### src/rtl/point_cloud_stream_serializer_pkg.sv
// Shared constants, FSM state type and beat helpers for the point cloud
// stream serializer.
package pcs_pkg;

    localparam logic [15:0] HDR_MAGIC       = 16'hC10D;
    localparam int          BEAT_W          = 64;
    localparam int          BLOCK_W         = 512;
    localparam int          BEATS_PER_BLOCK = 8;

    typedef enum logic [1:0] {
        IDLE,
        HEADER,
        PAYLOAD,
        WAIT
    } pcs_state_e;

    // Beat k of a block, most significant beat first.
    function automatic logic [BEAT_W-1:0] block_beat(input logic [BLOCK_W-1:0] blk,
                                                     input logic [2:0]         k);
        return blk[(BLOCK_W - 1) - BEAT_W * int'(k) -: BEAT_W];
    endfunction

    // Frame header: magic, sequence number, blocks per frame, reserved zero.
    function automatic logic [BEAT_W-1:0] header_beat(input logic [15:0] seq,
                                                      input logic [15:0] bpf);
        return {HDR_MAGIC, seq, bpf, 16'h0000};
    endfunction

endpackage

### src/rtl/point_cloud_stream_serializer_if.sv
// Block input (no backpressure) and 64-bit valid/ready output stream.
// slave is the serializer view, master the producer/sink view.
interface point_cloud_stream_serializer_if;
    import pcs_pkg::*;

    logic [BLOCK_W-1:0] in_data;
    logic               in_valid;
    logic [BEAT_W-1:0]  m_data;
    logic               m_valid;
    logic               m_ready;
    logic               m_last;

    modport master (
        output in_data, in_valid, m_ready,
        input  m_data, m_valid, m_last
    );

    modport slave (
        input  in_data, in_valid, m_ready,
        output m_data, m_valid, m_last
    );

endinterface

### src/rtl/sync_fifo_512.sv
// Synchronous FIFO of 512-bit blocks. Exposes the head entry and the entry
// behind it so the consumer can pre-load the next block's first beat on the
// same edge that pops the current one. No fall-through: a write becomes
// visible one cycle later.
module sync_fifo_512
    import pcs_pkg::*;
#(
    parameter  int DEPTH = 4,
    localparam int PTR_W = $clog2(DEPTH),
    localparam int CNT_W = PTR_W + 1
) (
    input  logic               clk,
    input  logic               reset,
    input  logic               push,
    input  logic [BLOCK_W-1:0] wdata,
    input  logic               pop,
    output logic [BLOCK_W-1:0] head,
    output logic [BLOCK_W-1:0] head_next,
    output logic               full,
    output logic               empty,
    output logic [CNT_W-1:0]   count
);

    logic [BLOCK_W-1:0] mem_q [DEPTH];
    logic [PTR_W-1:0]   wr_ptr_q;
    logic [PTR_W-1:0]   rd_ptr_q;
    logic [PTR_W-1:0]   rd_ptr_nxt;
    logic [CNT_W-1:0]   count_q;

    assign rd_ptr_nxt = rd_ptr_q + PTR_W'(1);
    assign head       = mem_q[rd_ptr_q];
    assign head_next  = mem_q[rd_ptr_nxt];
    assign full       = (count_q == CNT_W'(DEPTH));
    assign empty      = (count_q == '0);
    assign count      = count_q;

    // Block storage; contents are don't-care until pointed at, so no reset.
    always_ff @(posedge clk) begin
        if (push) begin
            mem_q[wr_ptr_q] <= wdata;
        end
    end

    // Pointers and occupancy; depth is a power of two so pointers wrap freely.
    always_ff @(posedge clk) begin
        if (!reset) begin
            wr_ptr_q <= '0;
            rd_ptr_q <= '0;
            count_q  <= '0;
        end else begin
            if (push) begin
                wr_ptr_q <= wr_ptr_q + PTR_W'(1);
            end
            if (pop) begin
                rd_ptr_q <= rd_ptr_nxt;
            end
            case ({push, pop})
                2'b10:   count_q <= count_q + CNT_W'(1);
                2'b01:   count_q <= count_q - CNT_W'(1);
                default: count_q <= count_q;
            endcase
        end
    end

endmodule

### src/rtl/point_cloud_stream_serializer.sv
// Buffers 512-bit encrypted blocks and emits them as framed 64-bit beats:
// one header beat per BLOCKS_PER_FRAME blocks, then eight beats per block,
// m_last on the final beat of the frame. All stream outputs come from flops,
// so next-cycle beat contents are chosen in the next-state logic.
module point_cloud_stream_serializer
    import pcs_pkg::*;
#(
    parameter int FIFO_DEPTH       = 4,
    parameter int BLOCKS_PER_FRAME = 8
) (
    input  logic                           clk,
    input  logic                           reset,
    point_cloud_stream_serializer_if.slave link,
    output logic                           overflow,
    output logic [15:0]                    frame_seq
);

    localparam int          CNT_W     = $clog2(FIFO_DEPTH) + 1;
    localparam logic [15:0] BPF_HDR   = 16'(BLOCKS_PER_FRAME);
    localparam logic [15:0] LAST_BLK  = 16'(BLOCKS_PER_FRAME - 1);
    localparam logic [2:0]  LAST_BEAT = 3'(BEATS_PER_BLOCK - 1);

    pcs_state_e         state_q,     state_d;
    logic [2:0]         beat_idx_q,  beat_idx_d;
    logic [15:0]        block_idx_q, block_idx_d;
    logic [15:0]        frame_seq_q, frame_seq_d;
    logic               overflow_q,  overflow_d;
    logic [BEAT_W-1:0]  m_data_q,    m_data_d;
    logic               m_valid_q,   m_valid_d;
    logic               m_last_q,    m_last_d;

    logic               accept;
    logic               fifo_push;
    logic               fifo_pop;
    logic               fifo_full;
    logic               fifo_empty;
    logic [CNT_W-1:0]   fifo_count;
    logic [BLOCK_W-1:0] fifo_head;
    logic [BLOCK_W-1:0] fifo_head_next;

    sync_fifo_512 #(
        .DEPTH (FIFO_DEPTH)
    ) u_fifo (
        .clk       (clk),
        .reset     (reset),
        .push      (fifo_push),
        .wdata     (link.in_data),
        .pop       (fifo_pop),
        .head      (fifo_head),
        .head_next (fifo_head_next),
        .full      (fifo_full),
        .empty     (fifo_empty),
        .count     (fifo_count)
    );

    assign accept = m_valid_q && link.m_ready;

    // A full FIFO still takes a block when the head leaves on the same edge.
    assign fifo_push  = link.in_valid && (!fifo_full || fifo_pop);
    assign overflow_d = overflow_q || (link.in_valid && fifo_full && !fifo_pop);

    // Framing FSM and selection of the next registered beat.
    always_comb begin
        state_d     = state_q;
        beat_idx_d  = beat_idx_q;
        block_idx_d = block_idx_q;
        frame_seq_d = frame_seq_q;
        m_valid_d   = m_valid_q;
        m_data_d    = m_data_q;
        m_last_d    = m_last_q;
        fifo_pop    = 1'b0;

        unique case (state_q)
            IDLE: begin
                if (!fifo_empty) begin
                    state_d   = HEADER;
                    m_valid_d = 1'b1;
                    m_data_d  = header_beat(frame_seq_q, BPF_HDR);
                    m_last_d  = 1'b0;
                end
            end
            HEADER: begin
                if (accept) begin
                    state_d    = PAYLOAD;
                    beat_idx_d = '0;
                    m_data_d   = block_beat(fifo_head, 3'd0);
                    m_last_d   = 1'b0;
                end
            end
            PAYLOAD: begin
                if (accept) begin
                    if (beat_idx_q != LAST_BEAT) begin
                        beat_idx_d = beat_idx_q + 3'd1;
                        m_data_d   = block_beat(fifo_head, beat_idx_d);
                        m_last_d   = (beat_idx_d == LAST_BEAT) && (block_idx_q == LAST_BLK);
                    end else begin
                        fifo_pop   = 1'b1;
                        beat_idx_d = '0;
                        m_last_d   = 1'b0;
                        if (block_idx_q == LAST_BLK) begin
                            frame_seq_d = frame_seq_q + 16'd1;
                            block_idx_d = '0;
                            state_d     = IDLE;
                            m_valid_d   = 1'b0;
                            m_data_d    = '0;
                        end else begin
                            block_idx_d = block_idx_q + 16'd1;
                            // Another stored block lets the next beat follow with no bubble.
                            if (fifo_count > CNT_W'(1)) begin
                                state_d  = PAYLOAD;
                                m_data_d = block_beat(fifo_head_next, 3'd0);
                            end else begin
                                state_d   = WAIT;
                                m_valid_d = 1'b0;
                                m_data_d  = '0;
                            end
                        end
                    end
                end
            end
            WAIT: begin
                if (!fifo_empty) begin
                    state_d   = PAYLOAD;
                    m_valid_d = 1'b1;
                    m_data_d  = block_beat(fifo_head, 3'd0);
                    m_last_d  = 1'b0;
                end
            end
            default: begin
                state_d = IDLE;
            end
        endcase
    end

    // Control state and registered stream outputs; reset abandons any frame.
    always_ff @(posedge clk) begin
        if (!reset) begin
            state_q     <= IDLE;
            beat_idx_q  <= '0;
            block_idx_q <= '0;
            frame_seq_q <= '0;
            overflow_q  <= 1'b0;
            m_valid_q   <= 1'b0;
            m_last_q    <= 1'b0;
            m_data_q    <= '0;
        end else begin
            state_q     <= state_d;
            beat_idx_q  <= beat_idx_d;
            block_idx_q <= block_idx_d;
            frame_seq_q <= frame_seq_d;
            overflow_q  <= overflow_d;
            m_valid_q   <= m_valid_d;
            m_last_q    <= m_last_d;
            m_data_q    <= m_data_d;
        end
    end

    assign link.m_data  = m_data_q;
    assign link.m_valid = m_valid_q;
    assign link.m_last  = m_last_q;
    assign overflow     = overflow_q;
    assign frame_seq    = frame_seq_q;

endmodule

### src/flat_wrapper.sv
// flat-port wrapper written by rule: the top's interface ports become plain ports
module point_cloud_stream_serializer_flat import pcs_pkg::*;
#(
    parameter int FIFO_DEPTH       = 4,
    parameter int BLOCKS_PER_FRAME = 8
)
  (clk, reset, overflow, frame_seq, link_in_data, link_in_valid, link_m_ready, link_m_data, link_m_valid, link_m_last);
  point_cloud_stream_serializer_if link_i ();
  input  logic clk;
  input  logic reset;
  output logic overflow;
  output logic [15:0] frame_seq;
  input wire logic [$bits(link_i.in_data)-1:0] link_in_data;
  input wire logic [$bits(link_i.in_valid)-1:0] link_in_valid;
  input wire logic [$bits(link_i.m_ready)-1:0] link_m_ready;
  output wire logic [$bits(link_i.m_data)-1:0] link_m_data;
  output wire logic [$bits(link_i.m_valid)-1:0] link_m_valid;
  output wire logic [$bits(link_i.m_last)-1:0] link_m_last;
  assign link_i.in_data = link_in_data;
  assign link_i.in_valid = link_in_valid;
  assign link_i.m_ready = link_m_ready;
  assign link_m_data = link_i.m_data;
  assign link_m_valid = link_i.m_valid;
  assign link_m_last = link_i.m_last;
  point_cloud_stream_serializer #(.FIFO_DEPTH(FIFO_DEPTH), .BLOCKS_PER_FRAME(BLOCKS_PER_FRAME)) u_core (.clk(clk), .reset(reset), .link(link_i), .overflow(overflow), .frame_seq(frame_seq));
endmodule
### config.mk
export PLATFORM = ihp-sg13g2
export DESIGN_NAME = point_cloud_stream_serializer_flat
export DESIGN_NICKNAME = d
export VERILOG_FILES = /design/src/rtl/point_cloud_stream_serializer_pkg.sv /design/src/rtl/point_cloud_stream_serializer_if.sv /design/src/rtl/sync_fifo_512.sv /design/src/rtl/point_cloud_stream_serializer.sv /design/src/flat_wrapper.sv
export SDC_FILE = /design/constraint.sdc
export NUM_CORES = 2
export LEC_CHECK = 0
export BUFFER_PORTS_ARGS = -buffer_cell sg13g2_buf_2
export CAP_MARGIN = 5
export CORE_MARGIN = 22
export CORE_UTILIZATION = 25
export CTS_CLUSTER_SIZE = 6
export DETAILED_ROUTE_END_ITERATION = 10
export GPL_TIMING_DRIVEN = 0
export SLEW_MARGIN = 20
export SYNTH_ARGS = -nofsm -noshare
export SYNTH_HDL_FRONTEND = slang
export SYNTH_SLANG_ARGS = --single-unit
### constraint.sdc
create_clock -name clk -period 3.4 [get_ports clk]
set_input_delay 0.68 -clock clk [delete_from_list [all_inputs] [get_ports clk]]
set_output_delay 0.68 -clock clk [all_outputs]
set_load 0.1 [all_outputs]
==> metrics.md <==
| Metric | Value |
|---|---|
| Global route overflow | 0 |
| Inserted tap cell count | 0 |
| Number of cells in the finished layout apart from fillers | 10340 |
| Worst min-delay path category | flip-flop to flip-flop |
| Number of warnings issued by yosys | 1 |
| Post-route minimum period | 3.541 ns |
| RePlAce Congestion | 0.5447 |
| Critical Path Most Common Cell | buf_2 |
| Max-slew violation count | 0 |
| Sinks on the clock net | 2161 |
| Delay contributed by the slowest stage of the critical path | 0.69 ns |
| Average wire length per cell after detail routing | 67.38 µm |
| Cts bufs inserted | 442 |
| Number of max-fanout violations in the final report | 2 |
| Insertion delay of the later-clocked pin in the worst-skew pair | 0.50 ns |
| Half-perimeter wire length after detailed placement | 576300 µm |
| Power per standard cell area | 384.7 nW/µm² |
| Mux contribution to synthesized area | 31.09% |
| DR vias | 71080 |
| Total wire length | 696700 µm |
| List of most frequent post-synthesis cells | mux2_1 (2247), dfrbpq_1 (2161), buf_1 (630) |
| Total Nets Final | 10800 |
| Sort of element at the start of the critical path | flip-flop |
| Horiz. Die Dim | 915.4 µm |
| Global-route wire length before repair | 868200 µm |
| Count of input and output buffers | 85 |
| Max-capacitance violation count | 0 |
| Period utilisation layout | 104.1% |
| Row cnt | 230 |
| Fin util | 30.55% |
| Outcome | finished with violations |
| Fmax | 282.4 MHz |
| Largest family of logic cells by synthesized area | multiplexers |
| Post-Syn Area per Cell | 26.57 µm² |
| Sequential cell area | 105900 µm² |
| R2r worst-path depth | 11 |
| Remaining number of nets flagged by the antenna check after routing | 0 |
| Cell breakdown of the critical path | buf_2 -> buf_4 -> buf_2 -> buf_4 -> buf_2 -> buf_1 -> o21ai_1 -> a221oi_1 -> a22oi_1 -> nand3b_1 -> a21oi_1 |
| Mapped cell area | 189800 µm² |
| Root buffer selected by CTS | buf_16 |
| Register clock-pin slew on the reported worst setup and hold paths | 0.02 ns |
| Simple-gate area share of the yosys netlist | 2.493% |
| Largest buffer count on any clock path | 4 |
| Maximum ir drop on the vdd rail | 21860 µV |
| Data arrival at the endpoint of the critical path | 3.88 ns |
| Number of design-rule violations left by the first detailed-router iteration | 6942 |
| Area share of the largest cell type after synthesis | 55.77% |
| CP Class | flip-flop to flip-flop |
| Max-slew headroom at the worst pin | 50.15% |
| Sort of element at the end of the critical path | flip-flop |
| Die outline area | 837900 µm² |
| Count of distinct cell types in the synthesized netlist | 36 |
| DRC | 0 |
| Worst-margin pin slew | 1.250 ns |
| Area inside the core boundary | 757400 µm² |
| CTS tree | built |
| Flip-flop cell with the highest count after synthesis | dfrbpq_1 |
| Leakage power | 34680 nW |
| Worst hold slack across all endpoints | 0.3018 ns |
| H-Tree Depth | 6 |
| Sequential area share after synthesis | 55.77% |
| Number of failing setup endpoints in the final timing report | 8 |
| Required time of the critical path | 3.74 ns |
| Count of buffers added by post-CTS timing repair for setup | 0 |
| Maximum number of pins on one net before global-route repair | 17 |
| Via count of the first global-routing pass | 70180 |
| Area Growth Syn to Fin | 21.90% |
| Cells after Synth | 7145 |
| Failing checks | fanout limit, setup timing |
| Global-route total usage across every layer | 10.29% |
| Detailed-router iteration count before antenna repair | 5 |
| Master of the slowest instance on the critical path | nand3b_1 |
| Total of flip-flops plus latches after synthesis | 2161 |
| Compound-Gate Fraction of Synth Area | 3.199% |
| Crit-path max FO | 8 |
| Clk_skew | 0.03367 ns |
| Antenna violations before repair | 377 |
| Multi-input combinational cell area | 70360 µm² |
| Share of final-layout standard cells stronger than drive strength 1 | 10.85% |
| Vertical die dimension | 915.4 µm |
| Hold path cells | 2 |
| Biggest area consumer among synthesized cells | dfrbpq_1 |
| Hold Violations, Final | 0 |
| Cells taking the most area after synthesis | dfrbpq_1 (56%), mux2_1 (21%), mux4_1 (9.6%) |
| Final setup margin | -0.1411 ns |
| Xor and xnor area share after synthesis | 0.2676% |
| Via density per instance | 6.874 |
| Count of hold buffers inserted by post-cts repair | 0 |
| Total of fill cells in the finished design | 47550 |
| Dominant cell by count in the synthesized netlist | mux2_1 |
| Number of cells in the design after placement | 9844 |
| Top Ports | 599 |
| Initial Utilization | 25.06% |
| Worst-case setup slack after placement | -1.662 ns |
what timing repair did:
action,CTS,global route
gates resized for setup,142,29
setup endpoints to repair,65,26
pin swaps,22,15
layout make-up:
type                            count  share of cell area, %
Sequential cell                  2161                  45.75
Clock inverter                      2               0.007057
Inverter                           21                0.05175
Buffer                           1080                  5.853
Multi-Input combinational cell   3882                  30.41
Tie cell                         2161                  6.778
Timing Repair Buffer              539                  1.969
Antenna cell                       29                0.06822
Clock buffer                      465                  9.115
sequential cells by signal (all words and copies together) (netlist names), named ones only:
signal and count:
u_core.u_fifo.mem_q 2048, u_core.link.m_data 64, u_core.block_idx_q 16, u_core.frame_seq 16
u_core.beat_idx_q 3, u_core.u_fifo.count 3, u_core.state_q 2, u_core.u_fifo.rd_ptr_q 2
u_core.u_fifo.wr_ptr_q 2, u_core.link.m_last 1, u_core.link.m_valid 1, u_core.overflow 1
placed cells by master (no fill, tap or decap), types with 104 or more instances in the layout:
| master | count |
|---|---|
| buf_8 | 145 |
| tiehi | 2161 |
| buf_2 | 298 |
| buf_4 | 133 |
| dfrbpq_1 | 2161 |
| mux2_1 | 2247 |
| o21ai_1 | 245 |
| a22oi_1 | 107 |
| buf_16 | 530 |
| a221oi_1 | 104 |
| mux4_1 | 479 |
| nor2_1 | 124 |
| buf_1 | 978 |
| nand2_1 | 116 |
per-layer routing:
metal   track usage [%]  vias up  wire [µm]  part of all wire (%)
Metal1                -    32330          -                     -
Metal2            21.21    34300     296800                    43
Metal3            18.34     3794     336800                    48
Metal4            1.499      663      52120                   7.5
Metal5           0.3643        -      10960                   1.6
power breakdown:
group / switching, mW / total [mW] / internal (mW)
clock: 9.24 / 29.1 / 19.9
sequential: 3.19 / 48.8 / 45.6
combinational: 4.80 / 11.1 / 6.32
stage by stage:
stage	TNS (ns)	total power [mW]	cell area (µm²)
after floorplan	0	55.98	205500
after global placement	-0.5603	59.11	206300
after detailed placement	-49.87	59.70	209600
after CTS	0	88.41	231100
after global routing	-0.005515	90.86	231300
final	-0.6204	89.03	231400
critical path: cells and delay by family, from the launching register on:
family	cells	cell delay, ns
AO/OA/AOI/OAI	4	1.09
buffers and inverters	6	1.39
flip-flops	1	0.21
AND/OR/NAND/NOR	1	0.69
cell families (layout without fill, tap and decap cells):
family / count (synthesis) / in the layout
AOI/OAI and AO/OA: 576 / 576
other: 1 / 2190
buffers and inverters: 1101 / 2107
and+or+nand+nor: 545 / 545
DFF: 2161 / 2161
muxes: 2726 / 2726
xor gates and xnor gates: 35 / 35
final timing paths:
| kind | from | end | slack, ns |
|---|---|---|---|
| worst max-delay path | flip-flop | u_core.link.m_data[34] | -0.14 |
| worst min-delay path | u_core.link.m_data[49] | u_core.link.m_data[49] | 0.30 |
| worst max register to register | flip-flop | u_core.link.m_data[34] | -0.14 |
| worst min register to register | u_core.link.m_data[49] | u_core.link.m_data[49] | 0.30 |
Note: power is estimated with default switching activity, not from simulation.
